File: src/rtl/servo_pwm_decoder.sv
// Servo PWM receiver: measures each high pulse, validates it, decodes the flag command and flags signal loss.
// Optional macro SERVO_DEC_HYST_EN: the command changes only after two consecutive agreeing valid pulses.
module servo_pwm_decoder #(
  parameter int unsigned CLK_FREQ_HZ    = 25_000_000,
  parameter int unsigned MIN_PULSE_CLKS = 12_500,
  parameter int unsigned MAX_PULSE_CLKS = 62_500,
  parameter int unsigned THRESHOLD_CLKS = 31_250,
  parameter int unsigned TIMEOUT_CLKS   = 750_000,
  parameter int unsigned COUNTER_BITS   = 20
) (
  input  logic                    clk,
  input  logic                    reset,
  input  logic                    pwm_in,
  output logic [COUNTER_BITS-1:0] pulse_width,
  output logic                    pulse_valid,
  output logic                    pulse_error,
  output logic                    comando_banderin,
  output logic                    signal_lost
);

  if (TIMEOUT_CLKS >= (64'd1 << COUNTER_BITS) || CLK_FREQ_HZ == 0) begin : g_param_check
    $error("servo_pwm_decoder: COUNTER_BITS cannot hold TIMEOUT_CLKS or CLK_FREQ_HZ is zero");
  end

  typedef enum logic [1:0] {WAIT_LOW, WAIT_RISE, HIGH} state_e;

  localparam logic [COUNTER_BITS-1:0] MIN_W = COUNTER_BITS'(MIN_PULSE_CLKS);
  localparam logic [COUNTER_BITS-1:0] MAX_W = COUNTER_BITS'(MAX_PULSE_CLKS);
  localparam logic [COUNTER_BITS-1:0] THR_W = COUNTER_BITS'(THRESHOLD_CLKS);
  localparam logic [COUNTER_BITS-1:0] TMO_W = COUNTER_BITS'(TIMEOUT_CLKS);
  localparam logic [COUNTER_BITS-1:0] ONE_W = COUNTER_BITS'(1);

  state_e                  state_q, state_d;
  logic                    sync1_q, sync2_q, dly_q, rise_q, fall_q;
  logic [1:0]              settle_q;
  logic [COUNTER_BITS-1:0] width_q, width_d, pw_q, tmo_q, tmo_d;
  logic                    valid_d, error_d, valid_q, error_q;
  logic                    lost_q, lost_d, cmd_q, dec;

  // settle_q keeps WAIT_LOW from trusting the chain until it holds real samples,
  // so a pulse already high at reset release is never measured.
  always_ff @(posedge clk or posedge reset) begin
    if (reset) begin
      sync1_q  <= 1'b0;
      sync2_q  <= 1'b0;
      dly_q    <= 1'b0;
      rise_q   <= 1'b0;
      fall_q   <= 1'b0;
      settle_q <= 2'd0;
    end else begin
      sync1_q <= pwm_in;
      sync2_q <= sync1_q;
      dly_q   <= sync2_q;
      rise_q  <= sync2_q & ~dly_q;
      fall_q  <= ~sync2_q & dly_q;
      if (settle_q != 2'd3) settle_q <= settle_q + 2'd1;
    end
  end

  always_ff @(posedge clk or posedge reset) begin
    if (reset) state_q <= WAIT_LOW;
    else       state_q <= state_d;
  end

  always_comb begin
    state_d = state_q;
    case (state_q)
      WAIT_LOW:  if (settle_q == 2'd3 && !dly_q) state_d = WAIT_RISE;
      WAIT_RISE: if (rise_q) state_d = HIGH;
      HIGH: begin
        if (fall_q)                state_d = WAIT_RISE;
        else if (width_q == MAX_W) state_d = WAIT_LOW;
      end
      default:   state_d = WAIT_LOW;
    endcase
  end

  // Stopping at MAX_W gives exactly one error per overlong pulse and the counter never wraps.
  always_comb begin
    valid_d = 1'b0;
    error_d = 1'b0;
    width_d = width_q;
    case (state_q)
      WAIT_RISE: if (rise_q) width_d = ONE_W;
      HIGH: begin
        if (fall_q) begin
          if (width_q >= MIN_W) valid_d = 1'b1;
          else                  error_d = 1'b1;
        end else if (width_q == MAX_W) begin
          error_d = 1'b1;
        end else begin
          width_d = width_q + ONE_W;
        end
      end
      default: width_d = width_q;
    endcase
  end

  assign dec = (width_q >= THR_W);

  always_comb begin
    tmo_d  = (tmo_q == TMO_W) ? tmo_q : tmo_q + ONE_W;
    lost_d = lost_q | (tmo_d == TMO_W);
    if (valid_d) begin
      tmo_d  = '0;
      lost_d = 1'b0;
    end
  end

  always_ff @(posedge clk or posedge reset) begin
    if (reset) begin
      width_q <= '0;
      pw_q    <= '0;
      tmo_q   <= '0;
      valid_q <= 1'b0;
      error_q <= 1'b0;
      lost_q  <= 1'b1;
    end else begin
      width_q <= width_d;
      valid_q <= valid_d;
      error_q <= error_d;
      tmo_q   <= tmo_d;
      lost_q  <= lost_d;
      if (valid_d) pw_q <= width_q;
    end
  end

`ifdef SERVO_DEC_HYST_EN
  logic pend_q, agree_q;

  // A new command must be seen twice in a row; errors or signal loss break the run.
  always_ff @(posedge clk or posedge reset) begin
    if (reset) begin
      cmd_q   <= 1'b0;
      pend_q  <= 1'b0;
      agree_q <= 1'b0;
    end else if (valid_d) begin
      if (dec == cmd_q) begin
        agree_q <= 1'b0;
      end else if (agree_q && pend_q == dec) begin
        cmd_q   <= dec;
        agree_q <= 1'b0;
      end else begin
        pend_q  <= dec;
        agree_q <= 1'b1;
      end
    end else if (error_d || lost_q) begin
      agree_q <= 1'b0;
    end
  end
`else
  always_ff @(posedge clk or posedge reset) begin
    if (reset)        cmd_q <= 1'b0;
    else if (valid_d) cmd_q <= dec;
  end
`endif

  assign pulse_width      = pw_q;
  assign pulse_valid      = valid_q;
  assign pulse_error      = error_q;
  assign comando_banderin = cmd_q;
  assign signal_lost      = lost_q;

endmodule

File: config.mk
export PLATFORM = asap7
export DESIGN_NAME = servo_pwm_decoder
export DESIGN_NICKNAME = d
export VERILOG_FILES = /design/src/rtl/servo_pwm_decoder.sv
export SDC_FILE = /design/constraint.sdc
export NUM_CORES = 1
export LEC_CHECK = 0
export BUFFER_PORTS_ARGS = -buffer_cell BUFx2_ASAP7_75t_R
export CORE_UTILIZATION = 50
export CORNER = TC
export DETAILED_ROUTE_END_ITERATION = 10
export PLACE_DENSITY = 0.7
export SLEW_MARGIN = 15
export SYNTH_ARGS = -nofsm -noshare
export SYNTH_HDL_FRONTEND = slang
export SYNTH_SLANG_ARGS = --single-unit
File: constraint.sdc
# times in ps, capacitances in fF
create_clock -name clk -period 1016 [get_ports clk]
set_clock_uncertainty 20 [all_clocks]
set_input_delay 50.8 -clock clk [delete_from_list [all_inputs] [get_ports clk]]
set_output_delay 50.8 -clock clk [all_outputs]
set_load 1 [all_outputs]
# Word level (Yosys, flattened, before mapping)
# Index checks and enable logic that the tools add are counted.
# Widths: inputs -> output; s select.
# word_totals
reg_bits	73
latchBits	0
ramBits	0
mem_bits_ro	0
word_cells	61
n_memories	0
# op_classes
addsub	3
multipliers	0
n_div	0
order_cmp	2
n_eq_ne	12
shifts	0
mux	19
bitwise_logic	5
n_reduce_logical	6
# op_table
cell	count
$mux 20	5
$add 20x1->20 const B	2
$eq 20x20->1 const B	2
$pmux 20 s2	1
$eq 20x16->1 const B	1
$ge 20x14->1 const B	1
$ge 20x15->1 const B	1
$ne 2x2->1 const B	5
$mux 1	8
$mux 2	4
$pmux 2 s3	1
$eq 2x2->1 const B	2
$reduce_and 4->1	1
$ne 3x3->1 const B	1
$reduce_and 3->1	1
$add 2x1->2 const B	1
$and 1x1->1	2
$eq 2x1->1 const B	1
$logic_not 2->1	1
$not 1->1	2
$reduce_bool 2->1	1
$logic_and 1x1->1	1
$logic_not 1->1	1
$or 1x1->1	1

# Depth between registers and ports, before layout
# Gate-level depths: netlist of the first run.
# depth
depth_word	5
mapped_depth	11
depth_no_buf	8

# Least setup slack after synthesis of the first run
# Ideal clock, no wire load.
# synth_timing
path_kind	register to register
startpoint	register tmo_q[0]
endpoint	register lost_q, in the netlist signal_lost
arrival_time_ps	319.2
required_ps	972.5
setup_slack_ps	653.2
path_stages_with_launch	8
synth_period_minus_slack_ps	362.8
cell_sequence	DFFASRHQNx1 > OR5x1 > BUFx3 > OR5x1 > XNOR2x1 > OR4x1 > OR5x1 > AOI21x1
# synth_via
elab_chain_len	5
elab_cells_between_ends	6
cone_classes	add/sub (1); eq/ne (2); mux (2); bitwise (1)
# synth_rtl
item	line	text
start, declared	36	logic [COUNTER_BITS-1:0] width_q, width_d, pw_q, tmo_q, tmo_d;
start signal, assigned	122	tmo_q <= tmo_d;
$add 20x1->20 / $eq 20x20->1 (equally long branches)	102	tmo_d = (tmo_q == TMO_W) ? tmo_q : tmo_q + ONE_W;
$mux 20 *	102	
$eq 20x20->1 *	103	lost_d = lost_q | (tmo_d == TMO_W);
$or 1x1->1 *	103	
$mux 1 *	104	if (valid_d) begin
net lost_d	38	logic lost_q, lost_d, cmd_q, dec;
end signal, assigned	123	lost_q <= lost_d;
end, declared	38	
# Mark *: on every way through the listed nets, which the timed path passes. The rest lies on a longest branch.
# A chain may end at the register's enable or synchronous reset.

# Final worst setup path of the first run
# layout_timing
startpoint	register width_q[6]
endpoint	register pw_q[1], in the netlist pulse_width[1]
# layout_via
elab_chain_len	4
# layout_rtl
item	line	text
start, declared	36	
start signal, assigned	119	width_q <= width_d;
$ge 20x14->1	87	if (width_q >= MIN_W) valid_d = 1'b1;
$mux 1	87	
$mux 1	86	if (fall_q) begin
$mux 1	83	case (state_q)
end signal, assigned	124	if (valid_d) pw_q <= width_q;
end, declared	36	
# No other way between the ends.

==> results.cfg, run 1 <==
[route]
drc = 0
routed_wl_um = 907
dr.first_iter.drc_count = 117
wl_per_cell_um = 1.69
viasPerCell = 6.54
drtPass1Iterations = 4
via_count = 3503
antenna_left = 0

[synthesis]
yosysWarningCount = 1
synth_top_area_share_pct = 51.2
synth_adder_area_share_pct = 0
synth_comb_area_leader = simple AND/OR/NAND/NOR gates
synthSimpleGateAreaFrac_pct = 22.9
synth.avg_cell_area_um2 = 0.150
ys_ff_latch = 73
synth-compound-area-share_pct = 14.7
synthCells = 360
synthXorXnorAreaFrac_pct = 4.24
ys_types = 31
ys_seq_area_share_pct = 51.2
yosys-top-cells-area = DFFASRHQNx1, OA21x2, NAND2x1, INVx1, OAI21x1
yosys.area.top_type = DFFASRHQNx1
synth_area_um2 = 54.0

[sta]
finalSetupTns_ps = 0
hold_viol = 0
worst_pin_slew_ps = 216
finalCriticalPeriod_ps = 446
post-route-period-util_pct = 43.9
drv_slew = 0
grt_setup_unrepaired = no
max-slew-margin-rel_pct = 32.5
setup_violations = 0
holdWs_ps = 4.40
clock.fmax_ghz = 2.24

[finish]
final_layout_size_suffix_gt1_share_pct = 27.0
nets = 458
multi_input_area_um2 = 22.6
antenna_cells = 0
fillers = 582
syn_to_final_growth_pct = 14.1
final_area_um2 = 61.6
regArea_um2 = 27.7
fin_util_pct = 58.2

[floorplanning]
die_w_um = 12.4
die_y_um = 12.4
io_pins = 27
core_area_um2 = 106
start_util_pct = 51.0
rows = 38
die_area_um2 = 154

[power]
peakVddDrop_v = 0.000949
cellLeakagePower_nw = 45.8
power_density_nw_per_um2 = 2170

[worst_setup_path]
cp-end-kind = register
crit_arrival_ps = 473
path_max_fanout = 48
timing.rr.end = pulse_width[1]
critPathKind = register to register
worstRegToRegCells = 7
r2r_start = width_q[6]
cp-start-kind = register
crit_required_ps = 1043
rrSetupSlack_ps = 570

[placed_design]
port_buffers = 26
dp_hpwl_um = 647
dpl_cell_area_um2 = 59.8
gp_congestion = 0.552

[global_routing]
grt_pass1_wl_mm = 1.55
grt_pass1_vias = 3312
grt_max_degree = 49
grt_usage_pct = 7.79
globalRoute.totalOverflow = 0

[flow_run]
cap_violations = 0

[clocking]
postCtsSetupBuffers = 0
cts_buffers = 9
h-tree-depth = 3
insertion_delay_ps = 64
cts_tree = done
hold_buffers = 4
cts_resized = 0
clk_path_buf_depth = 2
clock_sinks = 73
cts_root_buf = BUFx2
clk_pin_slew_ps = 34

[min_path]
hold_class = input pin to asynchronous set/reset pin

[outcome]
status = completed
layer usage:
metal	global-route usage [%]	vias to the layer above	wire length, µm
M1	-	1317	-
M2	17.9	1993	362
M3	15.6	167	450
M4	1.76	26	65
M5	3.16	0	29
M6	0	0	0
M7	0	-	0
state kept, by name, indices dropped and copies added (netlist names):
name              cells
pulse_error           1
sync2_q               1
signal_lost           1
sync1_q               1
dly_q                 1
tmo_q                20
fall_q                1
pulse_width          20
pulse_valid           1
comando_banderin      1
settle_q              2
state_q               2
rise_q                1
width_q              20
power by group:
part / internal, W / total [W] / switching [W]
sequential: 0.0000561 / 0.0000615 / 0.00000546
clock: 0.0000236 / 0.0000517 / 0.0000281
combinational: 0.00000893 / 0.0000207 / 0.0000118
total: 0.0000886 / 0.000134 / 0.0000454
logic make-up after synthesis:
group                  Yosys count
XOR/XNOR                        14
buffers and inverters           67
AO/OA/AOI/OAI                   72
other                            1
flip-flops                      73
AND/OR/NAND/NOR                133
metrics by stage:
stage	instances	total power [W]	setup WS, ps
after CTS	536	0.000135	572
after detailed placement	516	0.0000837	576
final	536	0.000134	570
after floorplan	432	0.0000815	653
after global routing	536	0.000139	553
after global placement	516	0.0000834	585
how the worst max path moves through the flow:
| stage | start | end | slack [ps] | cells after the start |
|---|---|---|---|---|
| 2_1_floorplan | tmo_q[0] | signal_lost | 653 | 7 |
| 4_1_cts | width_q[6] | comando_banderin | 572 | 8 |
| 3_5_place_dp | width_q[6] | pulse_width[18] | 576 | 7 |
| 6_report | width_q[6] | pulse_width[1] | 570 | 7 |
| 5_1_grt | width_q[6] | pulse_width[0] | 553 | 7 |
| 3_3_place_gp | width_q[6] | pulse_width[0] | 585 | 7 |
cell usage in the layout, fill, tap and decap left out, drive strengths merged:
| cell type | instances |
|---|---|
| AND2 | 20 |
| AND3 | 17 |
| AND4 | 4 |
| AND5 | 5 |
| AO21 | 14 |
| AO22 | 1 |
| AO31 | 2 |
| AO32 | 1 |
| AOI21 | 5 |
| AOI211 | 1 |
| BUF | 46 |
| DFFASRHQN | 73 |
| INV | 49 |
| NAND2 | 28 |
| NOR2 | 11 |
| NOR3 | 2 |
| OA21 | 25 |
| OA211 | 7 |
| OAI21 | 16 |
| OR2 | 10 |
| OR3 | 16 |
| OR4 | 13 |
| OR5 | 7 |
| TIEHI | 73 |
| XNOR2 | 8 |
| XOR2 | 6 |
cell usage after synthesis:
library cell and count:
OA21x2 25, OAI21x1 16, AND4x1 4, AO32x1 1
AND3x1 17, XNOR2x1 3, XNOR2x2 5, DFFASRHQNx1 73
NAND2x1 28, NOR2x1 11, OR3x1 16, OA211x2 7
AOI21x1 5, XOR2x2 6, AND5x1 5, NOR3x1 2
AOI211x1 1, AND2x2 20, AO31x2 2, BUFx6f 1
BUFx2 12, OR5x1 7, BUFx4f 1, INVx1 47
INVx2 1, OR4x1 13, OR2x2 10, AO22x1 1
TIEHIx1 1, AO21x1 14, BUFx3 5
worst max-delay path: stages, from the launching register on:
cell and delay (ps):
DFFASRHQNx1 89, OR2x2 37, AO21x1 23, AO21x1 21, AO21x1 23, OR2x2 47, INVx2 104, OA21x2 50
final cells by class:
class                      count  area share [%]
clock inverter                 1           0.118
tie                           73            5.18
inverter                      48            3.45
tap                           76            3.60
sequential                    73            44.9
clock buffer                  15            2.37
timing repair buffer          31            3.69
multi-input combinational    219            36.7
No activity file was read; power rests on OpenSTA's default activity.
==> run 2, diff against run 1 <==
--- a/config.mk
+++ b/config.mk
@@ -5,11 +5,12 @@
 export SDC_FILE = /design/constraint.sdc
 export NUM_CORES = 1
 export LEC_CHECK = 0
+export ABC_AREA = 1
 export BUFFER_PORTS_ARGS = -buffer_cell BUFx2_ASAP7_75t_R
 export CORE_UTILIZATION = 50
 export CORNER = TC
 export DETAILED_ROUTE_END_ITERATION = 10
-export PLACE_DENSITY = 0.7
+export PLACE_DENSITY = 0.69
 export SLEW_MARGIN = 15
 export SYNTH_ARGS = -nofsm -noshare
 export SYNTH_HDL_FRONTEND = slang
==> constraint.sdc (replaced) <==
# times in ps, capacitances in fF
create_clock -name clk -period 430 [get_ports clk]
set_clock_uncertainty 20 [all_clocks]
set_input_delay 21.5 -clock clk [delete_from_list [all_inputs] [get_ports clk]]
set_output_delay 21.5 -clock clk [all_outputs]
set_load 1 [all_outputs]
==> run 2 against run 1 <==
Against the previous run:
- synthesized area increased by 16%
- combinational power rose to 2.6 times the previous value
- first-iteration DRC count shrank 39%
- register-to-register slack lost 500 ps
- via count rose by 15%
- power is 140% higher
- critical path type unchanged
==> results.cfg, run 2 <==
[outcome]
status = completed

[synthesis]
synth_top_area_share_pct = 44.3
yosys-top-cells-area = DFFASRHQNx1, NOR2x1, NAND2x1, INVx1, AO21x1
ys_ff_latch = 73
synthFlopType = DFFASRHQNx1
async_reset_ff_share_pct = 100
ys_seq_area_share_pct = 44.3
synth.most_common_cell = DFFASRHQNx1
synth.avg_cell_area_um2 = 0.137
yosysWarningCount = 1
synth_area_um2 = 62.4
synthCells = 457
ys_types = 32
yosys.area.top_type = DFFASRHQNx1
yosys-top-cells-count = DFFASRHQNx1, INVx1, NOR2x1

[route]
dr.first_iter.drc_count = 71
via_count = 4037
wl_per_cell_um = 1.61
drc = 0
routed_wl_mm = 1.05
drtPass1Iterations = 3
antenna_left = 0
viasPerCell = 6.18

[global_routing]
grt_max_degree = 39
globalRoute.totalOverflow = 0
grt_usage_pct = 7.86
grt_pass1_wl_mm = 1.78
grt_pass1_vias = 3795

[floorplanning]
die_w_um = 13.2
die_y_um = 13.2
die_area_um2 = 174
rows = 41
core_area_um2 = 123
io_pins = 27
start_util_pct = 50.7

[sta]
setup_violations = 0
max-slew-margin-rel_pct = 41.9
post-route-period-util_pct = 84.1
grt_setup_unrepaired = no
finalCriticalPeriod_ps = 362
drv_slew = 0
hold_viol = 0
holdWs_ps = 5.45
clock.fmax_ghz = 2.77
worst_pin_slew_ps = 186
finalSetupTns_ps = 0

[worst_setup_path]
slowest_delay_ps = 83
crit_path_top_delay_cell = DFFASRHQNx1
startpoint = width_q[4]
cp-end-kind = register
cp-start-kind = register
critPathKind = register to register
crit_required_ps = 455
path_cells = INVx1, OA21x2, OAI21x1, AOI21x1, OR3x1, NAND2x2, BUFx3, AND3x1
r2r_start = width_q[4]
crit_arrival_ps = 386
path_max_fanout = 32

[finish]
nets = 570
antenna_cells = 0
syn_to_final_growth_pct = 14.2
layout_common_cells = DFFASRHQNx1, TIEHIx1, INVx1
final_layout_size_suffix_gt1_share_pct = 19.1

[placed_design]
port_buffers = 26
dp_hpwl_um = 804
gp_congestion = 0.530

[clocking]
clock_sinks = 73
insertion_delay_ps = 64
cts_root_buf = BUFx4
h-tree-depth = 3
cts_resized = 0
clk_pin_slew_ps = 21
clk_path_buf_depth = 2
cts_buffers = 9
cts_tree = done

[power]
combPwrFrac_pct = 17.2
cellLeakagePower_nw = 52.6
power_density_nw_per_um2 = 4470
internal_power_w = 0.000204
p_seq_share_pct = 42.7
power_switching_share_pct = 36.1
pwr-share-clk_pct = 40.1
peakVddDrop_v = 0.00210
switchingPower_w = 0.000115

[flow_run]
cap_violations = 0

[min_path]
hold_class = input pin to register
hold_start = pwm_in
run 2: cell types whose count changed after synthesis, sizes merged, moves of 8 or more:
cell | before | now
NOR2 | 11 | 68
OAI21 | 16 | 24
NAND2 | 28 | 60
AO21 | 14 | 33
OR4 | 13 | 0
INV | 48 | 74
BUF | 19 | 10
AND2 | 20 | 29
OA21 | 25 | 3
OR2 | 10 | 1
AOI21 | 5 | 17
OR3 | 16 | 8
run 2: area by class of cell:
type / count / area [µm²]
clock buffers: 13 / 1.44
clock inverters: 2 / 0.146
fillers: 664 / 51.8
inverters: 74 / 3.31
multi-input cells: 299 / 30.3
flip-flops and latches: 73 / 27.7
well taps: 82 / 2.39
tie cells: 73 / 3.19
repair buffers: 37 / 2.83
run 2: critical path: cells and delay by family, from the launching register on:
family / cells / cell delay [ps]
AND/OR/NAND/NOR: 3 / 95
flip-flops: 1 / 83
buffers and inverters: 2 / 83
AO/OA/AOI/OAI: 3 / 54
run 2: final timing paths:
| check | to | slack [ps] | cells after the start |
|---|---|---|---|
| hold reg to reg | sync2_q | 29 | 1 |
| setup / recovery | tmo_q[5] | 68 | 8 |
| max in group asynchronous | width_q[9] | 275 | 5 |
| min in group asynchronous | tmo_q[11] | 8 | 4 |
| setup reg to reg | tmo_q[5] | 68 | 8 |
| hold / removal | sync1_q | 5 | 5 |
run 2: what timing repair did:
| action | CTS | global route |
|---|---|---|
| setup buffers | 0 | 0 |
| hold endpoints to repair | 37 | 0 |
| hold buffers | 6 | 0 |
run 2: cells by family after synthesis:
logic type | after synthesis | share of synthesized area (%)
AOI/OAI and AO/OA | 83 | 14.2
xor gates and xnor gates | 14 | 3.60
buffers and inverters | 84 | 7.05
DFF | 73 | 44.3
other | 1 | 0.0700
and+or+nand+nor | 202 | 30.7
run 2: routing by layer:
layer | track usage, % | vias to the layer above | share of wire, % | wire (µm)
M4 | 2.18 | 35 | 4.7 | 49
M5 | 2.31 | 0 | 2.4 | 25
M6 | 0 | 0 | 0 | 0
M7 | 0 | - | 0 | 0
M3 | 17.1 | 143 | 55 | 578
M2 | 16.7 | 2282 | 38 | 395
M1 | - | 1577 | - | -
run 2: power by group through the flow:
| stage | clock network [W] | logic [W] | registers (W) |
|---|---|---|---|
| 2_1_floorplan | 0 | 0.0000489 | 0.000139 |
| 3_3_place_gp | 0 | 0.0000533 | 0.000140 |
| 3_5_place_dp | 0 | 0.0000537 | 0.000140 |
| 4_1_cts | 0.000131 | 0.0000547 | 0.000136 |
| 5_1_grt | 0.000138 | 0.0000580 | 0.000137 |
| 6_report | 0.000128 | 0.0000547 | 0.000136 |
run 2: stage by stage:
stage / util, % / instance area (µm²) / cells / total power [W] / setup slack, ps
after floorplan: - / 65.6 / 529 / 0.000188 / 102
after global placement: 56.3 / 69.3 / 632 / 0.000193 / 73.4
after detailed placement: 56.3 / 69.3 / 632 / 0.000194 / 70.7
after CTS: 57.9 / 71.3 / 653 / 0.000322 / 69.2
after global routing: 57.9 / 71.3 / 653 / 0.000333 / 57.0
final: 57.9 / 71.3 / 653 / 0.000319 / 68.5
